This design was run with modified .lib files in place of the original ASAP7 PDK's. Gate delays, capacitances and power were changed (see the excerpt below), so these are not the results of the original ASAP7. The PDK's .lef, .gds and wire RC files are unchanged.

==> src/rtl/timing_counter_if.sv <==
// Control/status bundle for timing_counter: start/stop/config in, count and flags out.
interface timing_counter_if #(
  parameter int unsigned WIDTH = 8,
  parameter int unsigned N_CMP = 2
);
  logic                   i_start;
  logic                   i_stop;
  logic                   i_mode;
  logic [WIDTH-1:0]       i_period;
  logic [N_CMP*WIDTH-1:0] i_cmp;
  logic [WIDTH-1:0]       o_counter;
  logic                   o_busy;
  logic                   o_tc;
  logic                   o_done;
  logic [N_CMP-1:0]       o_cmp;

  modport master (
    output i_start, i_stop, i_mode, i_period, i_cmp,
    input  o_counter, o_busy, o_tc, o_done, o_cmp
  );

  modport slave (
    input  i_start, i_stop, i_mode, i_period, i_cmp,
    output o_counter, o_busy, o_tc, o_done, o_cmp
  );
endinterface

==> src/rtl/timing_counter.sv <==
// Period counter with free-run/one-shot modes, terminal-count/done flags and
// per-channel compare levels (e.g. pulse-width shaping).
module timing_counter #(
  parameter int unsigned WIDTH = 8,
  parameter int unsigned N_CMP = 2
) (
  input  logic             i_clk,
  input  logic             i_rst_n,
  timing_counter_if.slave  bus
);

  localparam logic [0:0] ST_IDLE = 1'b0;
  localparam logic [0:0] ST_RUN  = 1'b1;
  localparam int unsigned CMP_W  = N_CMP * WIDTH;

  logic [0:0]       state_q, state_d;
  logic [WIDTH-1:0] cnt_q, cnt_d;
  logic [WIDTH-1:0] period_q, period_d;
  logic             mode_q, mode_d;
  logic [CMP_W-1:0] cmp_q, cmp_d;
  logic             done_q, done_d;
  logic             busy;
  logic             at_period;

  assign busy      = (state_q == ST_RUN);
  assign at_period = (cnt_q == period_q);

  // State and latched configuration; i_rst_n is active-high despite its name.
  always_ff @(posedge i_clk) begin
    if (i_rst_n) begin
      state_q  <= ST_IDLE;
      cnt_q    <= '0;
      period_q <= '0;
      mode_q   <= 1'b0;
      cmp_q    <= '0;
      done_q   <= 1'b0;
    end else begin
      state_q  <= state_d;
      cnt_q    <= cnt_d;
      period_q <= period_d;
      mode_q   <= mode_d;
      cmp_q    <= cmp_d;
      done_q   <= done_d;
    end
  end

  // Next-state logic; stop always beats start and terminal count.
  always_comb begin
    state_d  = state_q;
    cnt_d    = cnt_q;
    period_d = period_q;
    mode_d   = mode_q;
    cmp_d    = cmp_q;
    done_d   = 1'b0;
    case (state_q)
      ST_IDLE: begin
        cnt_d = '0;
        if (bus.i_start && !bus.i_stop) begin
          state_d  = ST_RUN;
          period_d = bus.i_period;
          mode_d   = bus.i_mode;
          cmp_d    = bus.i_cmp;
        end
      end
      ST_RUN: begin
        if (bus.i_stop) begin
          state_d = ST_IDLE;
          cnt_d   = '0;
        end else if (at_period) begin
          cnt_d = '0;
          if (mode_q) begin
            state_d = ST_IDLE;
            done_d  = 1'b1;
          end
        end else begin
          cnt_d = WIDTH'(cnt_q + 1'b1);
        end
      end
      default: begin
        state_d = ST_IDLE;
        cnt_d   = '0;
      end
    endcase
  end

  assign bus.o_counter = cnt_q;
  assign bus.o_busy    = busy;
  assign bus.o_tc      = busy && at_period;
  assign bus.o_done    = done_q;

  // Compare level stays high while the count is below the channel threshold.
  for (genvar k = 0; k < int'(N_CMP); k++) begin : g_cmp
    assign bus.o_cmp[k] = busy && (cnt_q < cmp_q[k*WIDTH +: WIDTH]);
  end

endmodule
==> src/flat_wrapper.sv <==
// flat-port wrapper written by rule: the top's interface ports become plain ports
module timing_counter_flat 
#(
  parameter int unsigned WIDTH = 8,
  parameter int unsigned N_CMP = 2
)
  (i_clk, i_rst_n, bus_i_start, bus_i_stop, bus_i_mode, bus_i_period, bus_i_cmp, bus_o_counter, bus_o_busy, bus_o_tc, bus_o_done, bus_o_cmp);
  timing_counter_if #(.WIDTH(WIDTH), .N_CMP(N_CMP)) bus_i ();
  input  logic i_clk;
  input  logic i_rst_n;
  input wire logic [$bits(bus_i.i_start)-1:0] bus_i_start;
  input wire logic [$bits(bus_i.i_stop)-1:0] bus_i_stop;
  input wire logic [$bits(bus_i.i_mode)-1:0] bus_i_mode;
  input wire logic [$bits(bus_i.i_period)-1:0] bus_i_period;
  input wire logic [$bits(bus_i.i_cmp)-1:0] bus_i_cmp;
  output wire logic [$bits(bus_i.o_counter)-1:0] bus_o_counter;
  output wire logic [$bits(bus_i.o_busy)-1:0] bus_o_busy;
  output wire logic [$bits(bus_i.o_tc)-1:0] bus_o_tc;
  output wire logic [$bits(bus_i.o_done)-1:0] bus_o_done;
  output wire logic [$bits(bus_i.o_cmp)-1:0] bus_o_cmp;
  assign bus_i.i_start = bus_i_start;
  assign bus_i.i_stop = bus_i_stop;
  assign bus_i.i_mode = bus_i_mode;
  assign bus_i.i_period = bus_i_period;
  assign bus_i.i_cmp = bus_i_cmp;
  assign bus_o_counter = bus_i.o_counter;
  assign bus_o_busy = bus_i.o_busy;
  assign bus_o_tc = bus_i.o_tc;
  assign bus_o_done = bus_i.o_done;
  assign bus_o_cmp = bus_i.o_cmp;
  timing_counter #(.WIDTH(WIDTH), .N_CMP(N_CMP)) u_core (.i_clk(i_clk), .i_rst_n(i_rst_n), .bus(bus_i));
endmodule
==> config.mk <==
export PLATFORM = asap7
export DESIGN_NAME = timing_counter_flat
export DESIGN_NICKNAME = d
export VERILOG_FILES = /design/src/rtl/timing_counter_if.sv /design/src/rtl/timing_counter.sv /design/src/flat_wrapper.sv
export SDC_FILE = /design/constraint.sdc
export NUM_CORES = 1
export LEC_CHECK = 0
export BUFFER_PORTS_ARGS = -buffer_cell BUFx2_ASAP7_75t_R
export CAP_MARGIN = 20
export CORE_UTILIZATION = 50
export CORNER = WC
export CTS_CLUSTER_DIAMETER = 5
export DETAILED_ROUTE_END_ITERATION = 6
export GPL_TIMING_DRIVEN = 0
export PLACE_DENSITY = 0.73
export RECOVER_POWER = 25
export SLEW_MARGIN = 25
export SYNTH_ARGS = -nofsm -noshare
export SYNTH_HDL_FRONTEND = slang
export SYNTH_SLANG_ARGS = --single-unit
export WC_NLDM_LIB_FILES = /design/modified/asap7sc7p5t_AO_RVT_SS_nldm_211120.lib /design/modified/asap7sc7p5t_INVBUF_RVT_SS_nldm_220122.lib /design/modified/asap7sc7p5t_OA_RVT_SS_nldm_211120.lib /design/modified/asap7sc7p5t_SIMPLE_RVT_SS_nldm_211120.lib /design/modified/asap7sc7p5t_SEQ_RVT_SS_nldm_220123.lib
==> constraint.sdc <==
# times in ps, capacitances in fF
create_clock -name i_clk -period 426 [get_ports i_clk]
set_input_delay 85.2 -clock i_clk [delete_from_list [all_inputs] [get_ports i_clk]]
set_output_delay 85.2 -clock i_clk [all_outputs]
set_load 5 [all_outputs]
==> asap7_excerpts/config.mk <==
# From asap7/config.mk (excerpt)
# A value set with ?= is a default, which the design's own settings replace.
export DONT_USE_CELLS          = *x1p*_ASAP7* *xp*_ASAP7*
export DONT_USE_CELLS          += SDF* ICG*
export MIN_ROUTING_LAYER       ?= M2
export MIN_CLK_ROUTING_LAYER   ?= M4
export MAX_ROUTING_LAYER       ?= M7
==> asap7_excerpts/tech.lef <==
# From asap7/lef/asap7_tech_1x_201209.lef (excerpt)
LAYER M2
  TYPE ROUTING ;
  DIRECTION HORIZONTAL ;
  WIDTH 0.018 ;
  PITCH 0.045 0.036 ;
END M2
LAYER M3
  TYPE ROUTING ;
  DIRECTION VERTICAL ;
  PITCH 0.036 ;
  WIDTH 0.018 ;
END M3
LAYER M4
  TYPE ROUTING ;
  DIRECTION HORIZONTAL ;
  PITCH 0.048 ;
  WIDTH 0.024 ;
END M4
LAYER M5
  TYPE ROUTING ;
  DIRECTION VERTICAL ;
  PITCH 0.048 ;
  WIDTH 0.024 ;
END M5
LAYER M6
  TYPE ROUTING ;
  DIRECTION HORIZONTAL ;
  PITCH 0.064 ;
  WIDTH 0.032 ;
END M6
LAYER M7
  TYPE ROUTING ;
  DIRECTION VERTICAL ;
  PITCH 0.064 ;
  WIDTH 0.032 ;
  TYPE ROUTING ;
  DIRECTION VERTICAL ;
END M7
# From asap7/lef/asap7sc7p5t_28_R_1x_220121a.lef (excerpt)
SITE asap7sc7p5t
  CLASS CORE ;
  SIZE 0.054 BY 0.270 ;
END asap7sc7p5t
==> asap7_excerpts/setRC.tcl <==
# From asap7/setRC.tcl (excerpt)
# Resistance in kohm and capacitance in fF, per um of wire. Final timing uses extracted values instead.
set_layer_rc -layer M2 -resistance 4.62311E-02 -capacitance 1.84542E-01
set_layer_rc -layer M3 -resistance 3.63251E-02 -capacitance 1.53955E-01
set_layer_rc -layer M4 -resistance 2.03083E-02 -capacitance 1.89434E-01
set_layer_rc -layer M5 -resistance 1.93005E-02 -capacitance 1.71593E-01
set_layer_rc -layer M6 -resistance 1.18619E-02 -capacitance 1.76146E-01
set_layer_rc -layer M7 -resistance 1.25311E-02 -capacitance 1.47030E-01
set_wire_rc -signal -resistance 3.23151E-02 -capacitance 1.73323E-01
set_wire_rc -clock -resistance 5.13971E-02 -capacitance 1.44549E-01
==> asap7_excerpts/modified/cells.lib <==
/* modified .lib: these are not the original PDK's values */
/* Excerpt of the modified library that the flow read. It holds, for a selection of cell families,
   the type with the most instances after synthesis of the first run. Some cells of the worst setup
   path after layout of the first run are included. Delay tables are given for some arcs of that
   path, cut to the rows and columns near its slews and loads. Where several tables fit an arc's
   edges, the slowest sets its delay; tables that set no delay on this path are left out. The other
   tables are samples, cut to their first index points. Units and nominal conditions, the same in
   each file, are given once. Other cells, attributes and tables are omitted. */
/* /design/modified/asap7sc7p5t_AO_RVT_SS_nldm_211120.lib (modified) */
library (asap7sc7p5t_AO_RVT_SS_nldm_211120) {
  delay_model : table_lookup;
  capacitive_load_unit (1,ff);
  leakage_power_unit : "1pW";
  time_unit : "1ps";
  voltage_unit : "1V";
  nom_voltage : 0.63;
  lu_table_template (delay_template_7x7_x1) {
    variable_1 : input_net_transition;
    variable_2 : total_output_net_capacitance;
  }
  cell (AO21x1_ASAP7_75t_R) {
    area : 0.08748;
    pin (Y) {
      direction : output;
      function : "(A1 * A2) + (B)";
      timing () {
        related_pin : "B";
        timing_sense : positive_unate;
        timing_type : combinational;
        when : "(!A1 * A2)";
        cell_fall (delay_template_7x7_x1) {
          index_1 ("20, 40");
          index_2 ("0.72, 1.44");
          values ( \
            "43.9749, 49.8126", \
            "49.9053, 55.7461" \
          );
        }
      }
    }
    pin (A1) {
      direction : input;
      capacitance : 0.499071;
    }
    pin (A2) {
      direction : input;
      capacitance : 0.512404;
    }
    pin (B) {
      direction : input;
      capacitance : 0.513267;
    }
  }
  cell (AO22x1_ASAP7_75t_R) {
    area : 0.13122;
    leakage_power () {
      value : 2204.78;
    }
    pin (Y) {
      direction : output;
      function : "(A1 * A2) + (B1 * B2)";
    }
    pin (A1) {
      direction : input;
      capacitance : 0.336993;
    }
    pin (A2) {
      direction : input;
      capacitance : 0.369259;
    }
    pin (B1) {
      direction : input;
      capacitance : 0.358716;
    }
    pin (B2) {
      direction : input;
      capacitance : 0.38352;
    }
  }
}
/* /design/modified/asap7sc7p5t_INVBUF_RVT_SS_nldm_220122.lib (modified) */
library (asap7sc7p5t_INVBUF_RVT_SS_nldm_211120) {
  lu_table_template (delay_template_7x7_x1) {
    variable_1 : input_net_transition;
    variable_2 : total_output_net_capacitance;
  }
  cell (BUFx12f_ASAP7_75t_R) {
    area : 0.26244;
    pin (Y) {
      direction : output;
      function : "A";
      timing () {
        related_pin : "A";
        timing_sense : positive_unate;
        timing_type : combinational;
        cell_rise (delay_template_7x7_x1) {
          index_1 ("40, 80");
          index_2 ("5.76, 11.52");
          values ( \
            "38.5515, 43.1722", \
            "49.2722, 54.0305" \
          );
        }
        cell_fall (delay_template_7x7_x1) {
          index_1 ("20, 40");
          index_2 ("5.76, 11.52");
          values ( \
            "33.9994, 38.0719", \
            "42.0091, 46.1751" \
          );
        }
      }
    }
    pin (A) {
      direction : input;
      capacitance : 1.87118;
    }
  }
  cell (BUFx2_ASAP7_75t_R) {
    area : 0.0729;
    leakage_power () {
      value : 3545.49;
    }
    pin (Y) {
      direction : output;
      function : "A";
    }
    pin (A) {
      direction : input;
      capacitance : 0.43559;
    }
  }
  cell (INVx1_ASAP7_75t_R) {
    area : 0.04374;
    leakage_power () {
      value : 940.52;
    }
    pin (Y) {
      direction : output;
      function : "!A";
      timing () {
        related_pin : "A";
        timing_sense : negative_unate;
        timing_type : combinational;
        cell_rise (delay_template_7x7_x1) {
          index_1 ("5, 10");
          index_2 ("0.72, 1.44");
          values ( \
            "7.2533, 10.675", \
            "8.54502, 11.9903" \
          );
        }
      }
    }
    pin (A) {
      direction : input;
      capacitance : 0.515102;
    }
  }
}
/* /design/modified/asap7sc7p5t_OA_RVT_SS_nldm_211120.lib (modified) */
library (asap7sc7p5t_OA_RVT_SS_nldm_211120) {
  lu_table_template (delay_template_7x7_x1) {
    variable_1 : input_net_transition;
    variable_2 : total_output_net_capacitance;
  }
  power_lut_template (power_template_7x7_x1) {
    variable_1 : input_transition_time;
    variable_2 : total_output_net_capacitance;
  }
  cell (OA211x2_ASAP7_75t_R) {
    area : 0.11664;
    leakage_power () {
      value : 3456.87;
    }
    pin (Y) {
      direction : output;
      function : "(A1 * B * C) + (A2 * B * C)";
      internal_power () {
        related_pin : "C";
        when : "(!A1 * A2 * B)";
        rise_power (power_template_7x7_x1) {
          index_1 ("5, 10, 20");
          index_2 ("1.44, 2.88, 5.76");
          values ( \
            "0.135552, 0.139104, 0.144155", \
            "0.134914, 0.138477, 0.143575", \
            "0.133792, 0.137638, 0.142664" \
          );
        }
      }
    }
    pin (A1) {
      direction : input;
      capacitance : 0.416317;
    }
    pin (A2) {
      direction : input;
      capacitance : 0.442891;
    }
    pin (B) {
      direction : input;
      capacitance : 0.335747;
    }
    pin (C) {
      direction : input;
      capacitance : 0.345144;
    }
  }
  cell (OAI21x1_ASAP7_75t_R) {
    area : 0.11664;
    pin (Y) {
      direction : output;
      function : "(!A1 * !A2) + (!B)";
      timing () {
        related_pin : "B";
        timing_sense : negative_unate;
        timing_type : combinational;
        when : "(!A1 * A2)";
        cell_fall (delay_template_7x7_x1) {
          index_1 ("40, 80");
          index_2 ("0.72, 1.44");
          values ( \
            "18.0543, 21.7573", \
            "23.7023, 28.8531" \
          );
        }
      }
    }
    pin (A1) {
      direction : input;
      capacitance : 0.945981;
    }
    pin (A2) {
      direction : input;
      capacitance : 0.804418;
    }
    pin (B) {
      direction : input;
      capacitance : 1.07416;
    }
  }
}
/* /design/modified/asap7sc7p5t_SIMPLE_RVT_SS_nldm_211120.lib (modified) */
library (asap7sc7p5t_SIMPLE_RVT_SS_nldm_211120) {
  lu_table_template (delay_template_7x7_x1) {
    variable_1 : input_net_transition;
    variable_2 : total_output_net_capacitance;
  }
  power_lut_template (power_template_7x7_x1) {
    variable_1 : input_transition_time;
    variable_2 : total_output_net_capacitance;
  }
  cell (AND2x2_ASAP7_75t_R) {
    area : 0.08748;
    leakage_power () {
      value : 4065.23;
    }
    pin (Y) {
      direction : output;
      function : "(A * B)";
      timing () {
        related_pin : "A";
        timing_sense : positive_unate;
        timing_type : combinational;
        cell_rise (delay_template_7x7_x1) {
          index_1 ("5, 10, 20");
          index_2 ("1.44, 2.88, 5.76");
          values ( \
            "24.3652, 29.2507, 37.8555", \
            "25.593, 30.4761, 39.0869", \
            "27.8486, 32.7165, 41.3246" \
          );
        }
      }
    }
    pin (A) {
      direction : input;
      capacitance : 0.380372;
    }
    pin (B) {
      direction : input;
      capacitance : 0.41683;
    }
  }
  cell (MAJx2_ASAP7_75t_R) {
    area : 0.13122;
    leakage_power () {
      value : 6780.44;
    }
    pin (Y) {
      direction : output;
      function : "(A * B) + (A * C) + (B * C)";
      timing () {
        related_pin : "A";
        timing_sense : positive_unate;
        timing_type : combinational;
        cell_rise (delay_template_7x7_x1) {
          index_1 ("5, 10, 20");
          index_2 ("1.44, 2.88");
          values ( \
            "30.7587, 36.4715", \
            "32.2383, 37.9352", \
            "35.3395, 41.0239" \
          );
        }
      }
    }
    pin (A) {
      direction : input;
      capacitance : 0.55588;
    }
    pin (B) {
      direction : input;
      capacitance : 1.04623;
    }
    pin (C) {
      direction : input;
      capacitance : 0.882621;
    }
  }
  cell (NAND2x1_ASAP7_75t_R) {
    area : 0.08748;
    leakage_power () {
      value : 1234.08;
    }
    pin (Y) {
      direction : output;
      function : "(!A) + (!B)";
      timing () {
        related_pin : "A";
        timing_sense : negative_unate;
        timing_type : combinational;
        cell_rise (delay_template_7x7_x1) {
          index_1 ("5, 10, 20");
          index_2 ("0.72, 1.44, 2.88");
          values ( \
            "17.5116, 23.0643, 33.9357", \
            "19.4351, 25.0355, 35.952", \
            "23.5738, 29.1401, 40.057" \
          );
        }
      }
      internal_power () {
        related_pin : "B";
        rise_power (power_template_7x7_x1) {
          index_1 ("5, 10, 20");
          index_2 ("0.72, 1.44");
          values ( \
            "0.136254, 0.140516", \
            "0.130658, 0.135994", \
            "0.126313, 0.129191" \
          );
        }
      }
    }
    pin (A) {
      direction : input;
      capacitance : 0.813911;
    }
    pin (B) {
      direction : input;
      capacitance : 0.813511;
    }
  }
  cell (NOR2x1_ASAP7_75t_R) {
    area : 0.08748;
    leakage_power () {
      value : 1704.19;
    }
    pin (Y) {
      direction : output;
      function : "(!A * !B)";
      timing () {
        related_pin : "A";
        timing_sense : negative_unate;
        timing_type : combinational;
        cell_rise (delay_template_7x7_x1) {
          index_1 ("5, 10");
          index_2 ("0.72, 1.44, 2.88");
          values ( \
            "16.1759, 21.57, 32.2405", \
            "18.0691, 23.5032, 34.2176" \
          );
        }
      }
    }
    pin (A) {
      direction : input;
      capacitance : 0.930803;
    }
    pin (B) {
      direction : input;
      capacitance : 0.946097;
    }
  }
  cell (OR3x1_ASAP7_75t_R) {
    area : 0.08748;
    leakage_power () {
      value : 1526.21;
    }
    pin (Y) {
      direction : output;
      function : "(A) + (B) + (C)";
    }
    pin (A) {
      direction : input;
      capacitance : 0.587622;
    }
    pin (B) {
      direction : input;
      capacitance : 0.546666;
    }
    pin (C) {
      direction : input;
      capacitance : 0.547224;
    }
  }
  cell (OR5x1_ASAP7_75t_R) {
    area : 0.11664;
    pin (Y) {
      direction : output;
      function : "(A) + (B) + (C) + (D) + (E)";
      timing () {
        related_pin : "A";
        timing_sense : positive_unate;
        timing_type : combinational;
        cell_fall (delay_template_7x7_x1) {
          index_1 ("10, 20");
          index_2 ("0.72, 1.44");
          values ( \
            "61.6185, 68.9781", \
            "63.2423, 70.608" \
          );
        }
      }
    }
    pin (A) {
      direction : input;
      capacitance : 0.516872;
    }
    pin (B) {
      direction : input;
      capacitance : 0.465171;
    }
    pin (C) {
      direction : input;
      capacitance : 0.463518;
    }
    pin (D) {
      direction : input;
      capacitance : 0.464887;
    }
    pin (E) {
      direction : input;
      capacitance : 0.504687;
    }
  }
  cell (XNOR2x1_ASAP7_75t_R) {
    area : 0.17496;
    pin (Y) {
      direction : output;
      function : "(A * B) + (!A * !B)";
      timing () {
        related_pin : "B";
        timing_sense : positive_unate;
        timing_type : combinational;
        when : "A";
        cell_rise (delay_template_7x7_x1) {
          index_1 ("10, 20, 40");
          index_2 ("0.72, 1.44, 2.88");
          values ( \
            "39.094, 43.4435, 50.9347", \
            "42.4799, 46.8271, 54.315", \
            "48.9316, 53.2315, 60.7579" \
          );
        }
      }
    }
    pin (A) {
      direction : input;
      capacitance : 1.62993;
    }
    pin (B) {
      direction : input;
      capacitance : 1.64025;
    }
  }
  cell (XNOR2x2_ASAP7_75t_R) {
    area : 0.16038;
    leakage_power () {
      value : 6035.13;
    }
    pin (Y) {
      direction : output;
      function : "(A * B) + (!A * !B)";
    }
    pin (A) {
      direction : input;
      capacitance : 1.05556;
    }
    pin (B) {
      direction : input;
      capacitance : 1.00479;
    }
  }
}
/* /design/modified/asap7sc7p5t_SEQ_RVT_SS_nldm_220123.lib (modified) */
library (asap7sc7p5t_SEQ_RVT_SS_nldm_220123) {
  lu_table_template (delay_template_7x7) {
    variable_1 : input_net_transition;
    variable_2 : total_output_net_capacitance;
  }
  power_lut_template (passive_power_template_7x1) {
    variable_1 : input_transition_time;
  }
  cell (DFFHQNx1_ASAP7_75t_R) {
    area : 0.2916;
    leakage_power () {
      value : 5194.6;
    }
    pin (QN) {
      direction : output;
      function : "IQN";
      timing () {
        related_pin : "CLK";
        timing_sense : non_unate;
        timing_type : rising_edge;
        cell_rise (delay_template_7x7) {
          index_1 ("40, 80");
          index_2 ("0.72, 1.44, 2.88");
          values ( \
            "71.438, 78.1528, 89.1642", \
            "80.5288, 87.2694, 98.2837" \
          );
        }
      }
    }
    pin (CLK) {
      direction : input;
      capacitance : 0.384109;
      internal_power () {
        when : "(!D * !QN)";
        fall_power (passive_power_template_7x1) {
          index_1 ("5, 10");
          values ( \
            "0.595719, 0.592943" \
          );
        }
      }
    }
    pin (D) {
      direction : input;
      capacitance : 0.451264;
    }
    ff (IQN,IQNN) {
      clocked_on : "CLK";
      next_state : "!D";
    }
  }
}
(results with the modified .lib)
# ---- Yosys cells after proc, flatten, opt, wreduce, memory -nomap -nowiden
# Cells that the tools add are included.
# Widths: inputs -> output; s select.
dict set report word_totals {
  reg_bits 35
  latch_bits 0
  mem_bits_rw 0
  rom_bits 0
  out_inout_bits 13
  word_cells 28
  n_memories 0
}
dict set report classes {
  add_sub_neg 1
  n_mul 0
  div 0
  magnitude_cmp 2
  n_eq_ne 1
  shift 0
  n_mux 9
  bitwise_logic 2
  reduce_logical 7
}
# op count
set ops {}
lappend ops {{$lt 8x8->1} 2}
lappend ops {{$mux 8} 2}
lappend ops {{$pmux 8 s2} 1}
lappend ops {{$add 8x1->8 const B} 1}
lappend ops {{$eq 8x8->1} 1}
lappend ops {{$mux 1} 5}
lappend ops {{$logic_and 1x1->1} 4}
lappend ops {{$reduce_or 4->1} 1}
lappend ops {{$not 1->1} 2}
lappend ops {{$pmux 1 s2} 1}
lappend ops {{$reduce_and 2->1} 1}
lappend ops {{$logic_not 1->1} 1}

# ---- Logic depth before layout (Yosys ltp)
# Gate-level depths: netlist of the first run.
dict set report logic_depth {
  word_depth 4
  depth_mapped 7
}

# ---- Worst setup path before layout of the first run
# No wires, ideal clock.
dict set report synth_path {
  path_kind {flip-flop to output port}
  startpoint {reg u_core.cnt_q[6] (netlist: u_core.bus.o_counter[6])}
  endpoint {out bus_o_cmp[1]}
  arrival_ps 373.0
  required_ps 340.8
  path_slack_ps -32.2
  stages_incl_launch_ff 8
  path_cell_list {DFFHQNx1 BUFx12f XNOR2x1 OAI21x1 OR5x1 AO21x1 OA211x2 BUFx6f}
}
dict set report synth_via {
  elab_chain_cells 2
}
# item line_no
set synth_rtl {}
lappend synth_rtl {{from (decl)} timing_counter.sv:17} ;# logic [WIDTH-1:0] cnt_q, cnt_d;
lappend synth_rtl {{from (signal assigned)} timing_counter.sv:39} ;# cnt_q <= cnt_d;
lappend synth_rtl {{$lt 8x8->1} timing_counter.sv:93} ;# assign bus.o_cmp[k] = busy && (cnt_q < cmp_q[k*WIDTH +: WIDTH]);
lappend synth_rtl {{$logic_and 1x1->1} timing_counter.sv:93}
lappend synth_rtl {{to (decl)} flat_wrapper.sv:20} ;# output wire logic [$bits(bus_i.o_cmp)-1:0] bus_o_cmp;
# No other way between the ends.

# ---- Worst setup path in the final report of the first run
dict set report layout_path {
  startpoint {reg u_core.cnt_q[6] (netlist: u_core.bus.o_counter[6])}
  endpoint {out bus_o_cmp[0]}
}
# The elaborated chain is that of the path after synthesis.

# ---- Use of the excerpt's cells after synthesis of the first run
# cell count total_area_um2
set synth_cells_by_type {}
lappend synth_cells_by_type {DFFHQNx1 35 10.206}
lappend synth_cells_by_type {BUFx2 32 2.333}
lappend synth_cells_by_type {NAND2x1 31 2.712}
lappend synth_cells_by_type {OA211x2 27 3.149}
lappend synth_cells_by_type {INVx1 15 0.656}
lappend synth_cells_by_type {XNOR2x2 8 1.283}
lappend synth_cells_by_type {AND2x2 6 0.525}
lappend synth_cells_by_type {OAI21x1 5 0.583}
lappend synth_cells_by_type {NOR2x1 5 0.437}
lappend synth_cells_by_type {OR3x1 5 0.437}
lappend synth_cells_by_type {AO22x1 4 0.525}
lappend synth_cells_by_type {AO21x1 4 0.350}
lappend synth_cells_by_type {XNOR2x1 3 0.525}
lappend synth_cells_by_type {MAJx2 2 0.262}
lappend synth_cells_by_type {OR5x1 2 0.233}
lappend synth_cells_by_type {BUFx12f 1 0.262}
lappend synth_cells_by_type {{other types (12)} 28 3.310}
lappend synth_cells_by_type {{all cells} 213 27.789}

# ---- Cell delays on the worst setup path of the routed design of the first run
# Extracted parasitics: loads include the wires, and delays are computed at the effective capacitance, not at the whole load.
dict set report layout_launch {
  path_kind {flip-flop to output port}
  launch_clock_arrival_ps 85.2
}
# cell pins edge_in_out wire_delay_in_ps input_slew_ps fanout output_load_fF cell_delay_ps
set layout_arcs {}
lappend layout_arcs {DFFHQNx1 {CLK -> QN} {rise -> rise} 0.0 48.9 1 1.94 84.0}
lappend layout_arcs {BUFx12f {A -> Y} {rise -> rise} 0.2 40.9 5 6.07 38.8}
lappend layout_arcs {XNOR2x1 {B -> Y} {rise -> rise} 1.1 18.2 1 1.13 44.3}
lappend layout_arcs {OAI21x1 {B -> Y} {rise -> fall} 0.1 50.1 1 0.70 19.4}
lappend layout_arcs {OR5x1 {A -> Y} {fall -> fall} 0.1 19.9 1 0.81 64.1}
lappend layout_arcs {AO21x1 {B -> Y} {fall -> fall} 0.1 27.7 1 0.48 44.3}
lappend layout_arcs {OA211x2 {B -> Y} {fall -> fall} 0.0 16.3 1 1.96 49.8}
lappend layout_arcs {BUFx12f {A -> Y} {fall -> fall} 0.2 23.0 1 5.11 34.6}
dict set report layout_capture {
  arrival_ps 466.5
  required_ps 340.8
  path_slack_ps -125.7
}

(results with the modified .lib)
==> flow_metrics.py, run 1 <==
metrics = {
    "outcome": {
        "status": "complete, but fails checks",
        "failed_checks": "negative setup slack",
    },
    "placed_design": {
        "port_buffers": 41,
        "dpl_worst_slack_ps": -70.65,
        "gp_congestion": 0.5124,
        "dp.cells": 308,
        "hpwl_um": 375.2,
    },
    "power": {
        "power-per-cell-area_nw_per_um2": 5555,
        "comb_power_share": 0.200,
        "power.share.sequential": 0.600,
        "ir_drop_uv": 1089,
        "clkPwrFrac": 0.201,
        "totalPowerFinal_mw": 0.1868,
        "sw_frac_of_total": 0.1933,
        "p_leak_nw": 796.5,
        "switchingPower_mw": 0.03613,
        "p_int_mw": 0.1499,
    },
    "route": {
        "drt-vias-per-instance": 6.035,
        "avgRoutedWirePerCell_um": 1.539,
        "remaining_drc_errors": 0,
        "first_pass_iters": 3,
        "drt-initial-drc-count": 39,
        "detail-route-antenna-nets": 0,
        "wl_um": 488,
        "vias": 1913,
    },
    "yosys": {
        "ys_types": 28,
        "synth_seq_cells": 35,
        "syn-num-nets": 242,
        "postSynthAreaPerCell_um2": 0.1305,
        "synth-xor-area-share": 0.09391,
        "synth_comb_area_leader": "simple AND/OR/NAND/NOR gates",
        "synth_compound_area_frac": 0.1868,
        "synthAdderAreaFrac": 0.009444,
        "synth-simple-area-share": 0.1899,
        "syn_inst": 213,
        "syn-cell-area_um2": 27.79,
        "seq_area_frac_synth": 0.3673,
        "ys.warnings.count": 1,
    },
    "grt": {
        "overflow": 0,
        "grt_pass1_wl_um": 815,
        "grt_start_max_net_pins": 11,
        "grt_pass1_vias": 1844,
        "track_usage": 0.07326,
    },
    "final_layout": {
        "drive_gt1_frac": 0.5361,
        "final_common_cell": "BUFx2",
        "utilization": 0.6237,
        "syn_to_final_growth_pct": 21.04,
        "antenna_cells": 0,
        "final_nets": 293,
        "layout_common_cells": "BUFx2 (77), DFFHQNx1 (35), NAND2x1 (31)",
        "final_cells": 317,
    },
    "setup_path": {
        "cp-start-kind": "flop",
        "crit_path_end_kind": "output pin",
        "crit_fanout": 5,
        "reg2reg_setup_slack_ps": 22,
        "crit_type": "flop to output pin",
        "rr_worst_depth": 7,
        "cp.required_ps": 341,
        "worstPathArrival_ps": 467,
    },
    "timing": {
        "setup_tns_ps": -347.2,
        "final_max_slew_viol_count": 0,
        "max_freq_mhz": 1813,
        "finalCritPeriodShare": 1.295,
        "setup_viol": 3,
        "rsz0062_at_grt": "yes",
        "finalCriticalPeriod_ps": 551.7,
        "setup_slack_ps": -125.7,
        "fin_skew_ps": 6.835,
        "worst_slew_pin_slew_ps": 93.08,
        "finalHoldViolCount": 0,
        "relSlewSlack": 0.7091,
    },
    "floorplanning": {
        "fp.dieH_um": 9.455,
        "ioPinCount": 42,
        "initial_core_util": 0.5153,
        "die_area_um2": 89.40,
        "row_count": 27,
        "die_w_um": 9.455,
        "core-area_um2": 53.93,
    },
    "clock_network": {
        "clkSinkCount": 35,
        "h-tree-depth": 2,
        "clk_path_buf_depth": 2,
        "cts_root_buf": "BUFx2",
        "cts_tree": "done",
        "cts_hold_buf": 0,
        "clock_latency_ps": 85,
        "path_clk_slew_ps": 49,
        "numCtsBuffers": 5,
    },
    "run": {
        "cap_violations": 0,
    },
    "worst_hold_path": {
        "whs_path_depth": 2,
        "hp-class": "input port to flop",
    },
}
[critical path, cell delays in order, from the launching register on]
cell and delay, ps:
DFFHQNx1 84, BUFx12f 39, XNOR2x1 44, OAI21x1 19, OR5x1 64, AO21x1 44, OA211x2 50, BUFx12f 35
[path summary, 6_finish.rpt]
check / from / endpoint
setup / recovery: u_core.bus.o_counter[6]$_SDFF_PP0_ / bus_o_cmp[0]
hold / removal: i_rst_n / u_core.bus.o_busy$_SDFF_PP0_
setup reg to reg: u_core.bus.o_counter[5]$_SDFF_PP0_ / u_core.bus.o_counter[2]$_SDFF_PP0_
hold reg to reg: u_core.mode_q$_SDFFE_PP0P_ / u_core.bus.o_done$_SDFF_PP0_
[registers in the layout, indices dropped and copies added (netlist names)]
name	flops
u_core.bus.o_busy	1
u_core.bus.o_done	1
u_core.mode_q	1
u_core.period_q	8
u_core.cmp_q	16
u_core.bus.o_counter	8
[power by group through the flow]
stage / Clock (mW) / Sequential [mW] / Combinational [mW]
after floorplan: 0 / 0.116 / 0.0268
after global placement: 0 / 0.116 / 0.0344
after detailed placement: 0 / 0.116 / 0.0345
after CTS: 0.0381 / 0.112 / 0.0359
after global routing: 0.0406 / 0.112 / 0.0390
final: 0.0375 / 0.112 / 0.0373
[cells by family after synthesis]
family / count (synthesis)
xor+xnor: 16
flops: 35
fa+ha+maj: 2
buf+inv: 57
compound gates: 44
simple gates: 59
[repair_timing]
action                     4_1_cts  5_1_grt
setup endpoints to repair        3        4
resized for setup               15        3
pin swaps                        1        1
setup buffers                    4        3
[final cells by class]
cell class / count / area [um2]
Sequential cell: 35 / 10.21
Multi-Input combinational cell: 121 / 13.63
Inverter: 18 / 0.8019
Buffer: 35 / 2.770
Fill cell: 314 / 20.30
Tap cell: 54 / 1.575
Timing Repair Buffer: 48 / 4.214
Clock buffer: 6 / 0.4374
[metrics by stage]
stage	area, um2	hold slack (ps)
4_1_cts	33.59	13.78
5_1_grt	33.64	8.947
2_1_floorplan	27.82	76.86
6_report	33.64	15.45
3_3_place_gp	32.38	80.19
3_5_place_dp	32.38	81.35
[Yosys cell counts]
library cell   n  area share
AND2x2         6       0.019
AND3x1         6       0.019
AND4x1         1      0.0037
AND5x1         1      0.0042
AO21x1         4       0.013
AO22x1         4       0.019
AOI22x1        2       0.010
BUFx12f        1      0.0094
BUFx2         32       0.084
BUFx3          2      0.0063
BUFx6f         2       0.010
BUFx8          2       0.013
DFFHQNx1      35        0.37
INVx1         15       0.024
INVx2          3      0.0063
MAJx2          2      0.0094
NAND2x1       31       0.098
NOR2x1         5       0.016
OA211x2       27        0.11
OAI21x1        5       0.021
OAI22x1        2       0.010
OR2x2          1      0.0031
OR3x1          5       0.016
OR4x1          1      0.0037
OR5x1          2      0.0084
XNOR2x1        3       0.019
XNOR2x2        8       0.046
XOR2x2         5       0.029
[metal layers]
layer / vias up / track usage / wire length, um
M1: 783 / - / -
M2: 990 / 0.1685 / 204
M3: 109 / 0.1305 / 212
M4: 31 / 0.02590 / 42
M5: 0 / 0.03577 / 29
M6: 0 / 0 / 0
M7: - / 0 / 0
(Power assumes the default switching activity.)
==> run 2: changes to the inputs <==
--- a/config.mk
+++ b/config.mk
@@ -14,6 +14,7 @@
 export GPL_TIMING_DRIVEN = 0
 export PLACE_DENSITY = 0.73
 export RECOVER_POWER = 25
+export SKIP_LAST_GASP = 1
 export SLEW_MARGIN = 25
 export SYNTH_ARGS = -nofsm -noshare
 export SYNTH_HDL_FRONTEND = slang
(results with the modified .lib)
==> run 2 against run 1 <==
  * The run still ends with negative setup slack unresolved
  * Maximum frequency rose by 0.19%
  * First-iteration DRC count did not move
  * Register-to-register slack got worse by 19 ps
  * Worst hold slack improved by 1.1 ps
  * Utilization fell by 0.11 points
  * Routed wire length rose by 0.41%
  * Clock power barely moved
  * Combinational power barely moved
  * Die area did not move
  * Via count rose by 0.21%
  * Critical path depth did not move
  * Largest power group unchanged
==> flow_metrics.py, run 2 (synthesized netlist as in run 1, its figures left out) <==
metrics = {
    "outcome": {
        "status": "complete, but fails checks",
        "failed_checks": "negative setup slack",
    },
    "timing": {
        "relSlewSlack": 0.7043,
        "final_max_slew_viol_count": 0,
        "finalHoldViolCount": 0,
        "finalCritPeriodShare": 1.293,
        "rsz0062_at_grt": "yes",
        "setup_tns_ps": -344.5,
        "finalCriticalPeriod_ps": 550.7,
        "fin_skew_ps": 6.177,
        "setup_slack_ps": -124.7,
        "setup_viol": 3,
        "worst_slew_pin_slew_ps": 94.62,
        "max_freq_mhz": 1816,
    },
    "run": {
        "cap_violations": 0,
    },
    "route": {
        "wl_um": 490,
        "drt-initial-drc-count": 39,
        "avgRoutedWirePerCell_um": 1.546,
        "drt-vias-per-instance": 6.047,
        "remaining_drc_errors": 0,
        "detail-route-antenna-nets": 0,
        "vias": 1917,
        "first_pass_iters": 3,
    },
    "setup_path": {
        "crit_type": "flop to output pin",
        "timing.rr.start": "u_core.bus.o_counter[5]$_SDFF_PP0_",
        "rr_worst_depth": 7,
        "r2r-end": "u_core.bus.o_counter[2]$_SDFF_PP0_",
        "cp.required_ps": 341,
        "cp-start-kind": "flop",
        "crit_path_end_kind": "output pin",
        "worstPathArrival_ps": 465,
        "reg2reg_setup_slack_ps": 2,
        "crit_fanout": 5,
    },
    "grt": {
        "grt_pass1_wl_um": 815,
        "overflow": 0,
        "grt_start_max_net_pins": 11,
        "grt_pass1_vias": 1843,
        "track_usage": 0.07326,
    },
    "worst_hold_path": {
        "hp-start": "i_rst_n",
        "hold-path-endpoint": "u_core.bus.o_busy$_SDFF_PP0_",
        "whs_path_depth": 2,
        "hp-class": "input port to flop",
    },
    "placed_design": {
        "dpl_worst_slack_ps": -70.65,
        "dp.cells": 308,
        "gp_congestion": 0.5124,
        "port_buffers": 41,
        "hpwl_um": 375.2,
    },
    "clock_network": {
        "clock_latency_ps": 85,
        "path_clk_slew_ps": 48,
        "h-tree-depth": 2,
        "cts_hold_buf": 0,
        "clkSinkCount": 35,
        "cts_root_buf": "BUFx2",
        "numCtsBuffers": 5,
        "cts_tree": "done",
        "clk_path_buf_depth": 2,
    },
    "power": {
        "power-per-cell-area_nw_per_um2": 5554,
        "ir_drop_uv": 1084,
        "p_leak_nw": 794.6,
    },
    "final_layout": {
        "largest_register_ffs": 16,
        "largest-register": "u_core.cmp_q",
        "layout_common_cells": "BUFx2 (77), DFFHQNx1 (35), NAND2x1 (31)",
        "antenna_cells": 0,
        "final_cells": 317,
        "final_nets": 293,
        "syn_to_final_growth_pct": 20.83,
        "drive_gt1_frac": 0.5323,
        "final_common_cell": "BUFx2",
    },
    "floorplanning": {
        "ioPinCount": 42,
        "core-area_um2": 53.93,
        "initial_core_util": 0.5153,
        "fp.dieH_um": 9.455,
        "die_area_um2": 89.40,
        "row_count": 27,
        "die_w_um": 9.455,
    },
}
-- run 2: cell count changes in the layout (fill, tap and decap cells not counted) --
cell	delta
NOR2x2	-1
NOR2x1	+1
-- run 2: metrics by stage --
| step | power [mW] | instance area [um2] | utilization | hold WS (ps) |
|---|---|---|---|---|
| floorplan | 0.1424 | 27.82 | - | 76.86 |
| global placement | 0.1507 | 32.38 | 0.6004 | 80.19 |
| detailed placement | 0.1508 | 32.38 | 0.6004 | 81.35 |
| CTS | 0.1860 | 33.59 | 0.6229 | 13.78 |
| global route | 0.1918 | 33.58 | 0.6226 | 8.939 |
| finish | 0.1865 | 33.58 | 0.6226 | 16.52 |
-- run 2: final cells by class --
type / instances / area, um2
Sequential cell: 35 / 10.21
Clock buffer: 6 / 0.4374
Fill cell: 314 / 20.35
Buffer: 35 / 2.770
Tap cell: 54 / 1.575
Multi-Input combinational cell: 121 / 13.57
Inverter: 18 / 0.8019
Timing Repair Buffer: 48 / 4.214
-- run 2: layer usage --
metal,vias to the layer above,part of all wire,wire [um],GRT usage
M1,783,-,-,-
M2,1002,0.42,207,0.1685
M3,103,0.43,213,0.1305
M4,29,0.080,39,0.02590
M5,0,0.059,29,0.03577
M6,0,0,0,0
M7,-,0,0,0
-- run 2: critical path: stages (launching register included) --
cell and delay [ps]:
DFFHQNx1 84, BUFx12f 39, XNOR2x1 44, OAI21x1 19, OR5x1 64, AO21x1 44
OA211x2 50, BUFx12f 35
-- run 2: power breakdown --
group | switching (mW) | internal [mW]
logic | 0.0114 | 0.0252
clock network | 0.0200 | 0.0172
registers | 0.00438 | 0.108
-- run 2: worst max-delay path by stage --
stage | from | end | slack, ps | depth (start not counted)
floorplan | u_core.bus.o_counter[4]$_SDFF_PP0_ | bus_o_cmp[1] | -21 | 6
global placement | u_core.bus.o_counter[4]$_SDFF_PP0_ | bus_o_cmp[0] | -71 | 7
detailed placement | u_core.bus.o_counter[4]$_SDFF_PP0_ | bus_o_cmp[1] | -71 | 7
CTS | u_core.bus.o_counter[5]$_SDFF_PP0_ | bus_o_cmp[0] | -130 | 6
global route | u_core.bus.o_counter[6]$_SDFF_PP0_ | bus_o_cmp[1] | -145 | 7
finish | u_core.bus.o_counter[6]$_SDFF_PP0_ | bus_o_cmp[0] | -125 | 7
-- run 2: repair_timing --
| action | in CTS | in global routing |
|---|---|---|
| pin swaps | 1 | 1 |
| resized for setup | 15 | 2 |
| endpoints found under the setup margin | 3 | 4 |
| setup buffers | 4 | 3 |
==> run 3: changes to the inputs <==
--- a/config.mk
+++ b/config.mk
@@ -5,8 +5,10 @@
 export SDC_FILE = /design/constraint.sdc
 export NUM_CORES = 1
 export LEC_CHECK = 0
+export ABC_AREA = 1
 export BUFFER_PORTS_ARGS = -buffer_cell BUFx2_ASAP7_75t_R
 export CAP_MARGIN = 20
+export CORE_MARGIN = 1
 export CORE_UTILIZATION = 50
 export CORNER = WC
 export CTS_CLUSTER_DIAMETER = 5
(results with the modified .lib)
==> run 3 against run 2 <==
  * The flow still finishes with violations (negative setup slack)
  * Worst setup slack better by 62 ps
  * Synthesized cell count increased by 24%
  * Via count is 6.7% higher
  * Sequential power about the same
  * Largest cell class unchanged
==> flow_metrics.py, run 3 <==
metrics = {
    "outcome": {
        "status": "complete, but fails checks",
        "failed_checks": "negative setup slack",
    },
    "route": {
        "first_pass_iters": 3,
        "remaining_drc_errors": 0,
        "drt-initial-drc-count": 30,
        "wl_um": 515,
        "avgRoutedWirePerCell_um": 1.384,
        "drt-vias-per-instance": 5.500,
        "detail-route-antenna-nets": 0,
        "vias": 2046,
    },
    "floorplanning": {
        "core-area_um2": 57.97,
        "die_area_um2": 94.89,
        "ioPinCount": 42,
        "fp.dieH_um": 9.741,
        "die_w_um": 9.741,
        "initial_core_util": 0.5169,
        "row_count": 28,
    },
    "clock_network": {
        "clk_path_buf_depth": 2,
        "clkSinkCount": 35,
        "path_clk_slew_ps": 54,
        "cts_tree": "done",
        "cts_root_buf": "BUFx2",
        "cts_hold_buf": 0,
        "clock_latency_ps": 87,
        "h-tree-depth": 2,
        "numCtsBuffers": 5,
    },
    "yosys": {
        "synthTopCellsByArea": "DFFHQNx1 (34%), OAI21x1 (14%), INVx1 (9.5%)",
        "async_reset_ff_frac": 0,
        "ys_types": 22,
        "seq_area_frac_synth": 0.3406,
        "synth_area_leader_cell": "DFFHQNx1",
        "synth_comb_area_leader": "compound AO/OA/AOI/OAI gates",
        "syn-num-nets": 293,
        "synth_common_cells": "INVx1 (65), DFFHQNx1 (35), OAI21x1 (35)",
        "synth.top_cell.area_share": 0.3406,
        "dominantRegCellSynth": "DFFHQNx1",
        "synth-xor-area-share": 0.04818,
        "synthAdderAreaFrac": 0.008759,
        "synth-simple-area-share": 0.1718,
        "synth_seq_cells": 35,
        "syn-cell-area_um2": 29.96,
        "ys.warnings.count": 1,
        "synth.most_common_cell": "INVx1",
        "synth_compound_area_frac": 0.2798,
        "postSynthAreaPerCell_um2": 0.1135,
        "syn_inst": 264,
    },
    "final_layout": {
        "final_nets": 344,
        "regArea_um2": 10.21,
        "antenna_cells": 0,
        "syn_to_final_growth_pct": 19.37,
        "largest-register": "u_core.cmp_q",
        "stdcell_area_um2": 35.76,
        "layout.filler_cells": 343,
        "layout_common_cells": "INVx1 (65), BUFx2 (49), OAI21x1 (35), DFFHQNx1 (35), AO21x1 (28)",
        "final_common_cell": "INVx1",
        "drive_gt1_frac": 0.3259,
        "multi_input_area_um2": 15.29,
        "largest_register_ffs": 16,
    },
    "placed_design": {
        "gp_congestion": 0.5262,
        "port_buffers": 41,
        "hpwl_um": 412.1,
        "placed_cell_area_um2": 34.58,
    },
    "timing": {
        "setup_tns_ps": -153.2,
        "fin_skew_ps": 8.421,
        "finalCriticalPeriod_ps": 488.9,
        "worst_slew_pin_slew_ps": 112.3,
        "rsz0062_at_grt": "yes",
        "final_max_slew_viol_count": 0,
        "finalHoldViolCount": 0,
        "finalCritPeriodShare": 1.148,
        "relSlewSlack": 0.6490,
        "setup_slack_ps": -62.87,
        "max_freq_mhz": 2046,
        "setup_viol": 3,
    },
    "setup_path": {
        "cpMaxStageDelayCell": "DFFHQNx1",
        "cp-start-kind": "flop",
        "path_cells": "BUFx6f, XNOR2x2, NAND3x1, INVx1, NAND2x1, OAI21x1, INVx1, BUFx3",
        "path_common_cell": "INVx1",
        "crit_fanout": 5,
        "cp_num_buf_inv": 4,
        "critPathTopFamily": "buffers and inverters",
        "rr_worst_depth": 10,
        "cp.required_ps": 341,
        "worstPathArrival_ps": 404,
        "cp_num_cells": 8,
        "timing.rr.start": "u_core.bus.o_counter[7]$_SDFF_PP0_",
        "slowest_delay_ps": 78,
        "crit_type": "flop to output pin",
        "crit_path_end_kind": "output pin",
        "startpoint": "u_core.bus.o_counter[7]$_SDFF_PP0_",
    },
    "worst_hold_path": {
        "hp-start": "bus_i_cmp[8]",
        "whs_path_depth": 4,
        "hp-class": "input port to flop",
    },
    "grt": {
        "grt_use_m3": 0.1324,
        "track_usage": 0.07204,
        "grt_pass1_wl_um": 886,
        "grt_pass1_vias": 2027,
        "grt_start_max_net_pins": 11,
        "overflow": 0,
        "busiest_layer": "M2",
        "use_m4": 0.03501,
        "grt_use_m2": 0.1615,
    },
    "power": {
        "power-per-cell-area_nw_per_um2": 5477,
        "p_leak_nw": 745.8,
        "ir_drop_uv": 1884,
    },
    "run": {
        "cap_violations": 0,
    },
}
run 3: path summary, 6_finish.rpt:
check / slack, ps / endpoint
worst max-delay path: -63 / bus_o_cmp[0]
worst min-delay path: 46 / u_core.cmp_q[8]$_SDFFE_PP0P_
worst max register to register: 37 / u_core.bus.o_counter[5]$_SDFF_PP0_
worst min register to register: 89 / u_core.cmp_q[3]$_SDFFE_PP0P_
run 3: area by class of cell:
cell class / count / share of cell area
timing repair buffer: 44 / 0.09458
buffer: 15 / 0.03873
inverter: 71 / 0.08928
clock buffer: 8 / 0.01875
tap: 56 / 0.04566
sequential: 35 / 0.2854
multi-input combinational: 143 / 0.4276
run 3: cell families (layout without fill, tap and decap cells):
family / Yosys count / after routing
xor+xnor: 9 / 9
simple gates: 56 / 56
compound gates: 76 / 76
flops: 35 / 35
buf+inv: 86 / 138
fa+ha+maj: 2 / 2
run 3: where the power goes:
group | internal [mW] | leakage, nW | switching (mW)
combinational | 0.0187 | 573 | 0.0161
sequential | 0.107 | 155 | 0.00356
clock | 0.0274 | 17.7 | 0.0221
total | 0.153 | 746 | 0.0417
run 3: what timing repair did:
action | in CTS | in global routing
resized for setup | 7 | 1
pin swaps | 0 | 1
setup buffers | 3 | 0
setup endpoints to repair | 3 | 3
run 3: metal layers:
metal	wire [um]	vias up
M6	0	0
M7	0	-
M1	-	911
M2	223	1038
M4	46	21
M3	227	76
M5	18	0
run 3: tightest hold or removal path, delay by kind of cell:
family / cells / cell delay [ps]
compound gates: 2 / 39
buf+inv: 2 / 35
run 3: per-stage QoR:
step,hold slack (ps),utilization,total power [mW],worst slack (ps),instances
after floorplan,87.20,-,0.1402,45.48,264
after global placement,89.53,0.5966,0.1491,18.06,361
after detailed placement,89.90,0.5966,0.1495,14.67,361
after CTS,43.07,0.6159,0.1965,-64.73,372
after global routing,40.97,0.6170,0.2006,-86.90,372
final,45.85,0.6170,0.1959,-62.87,372
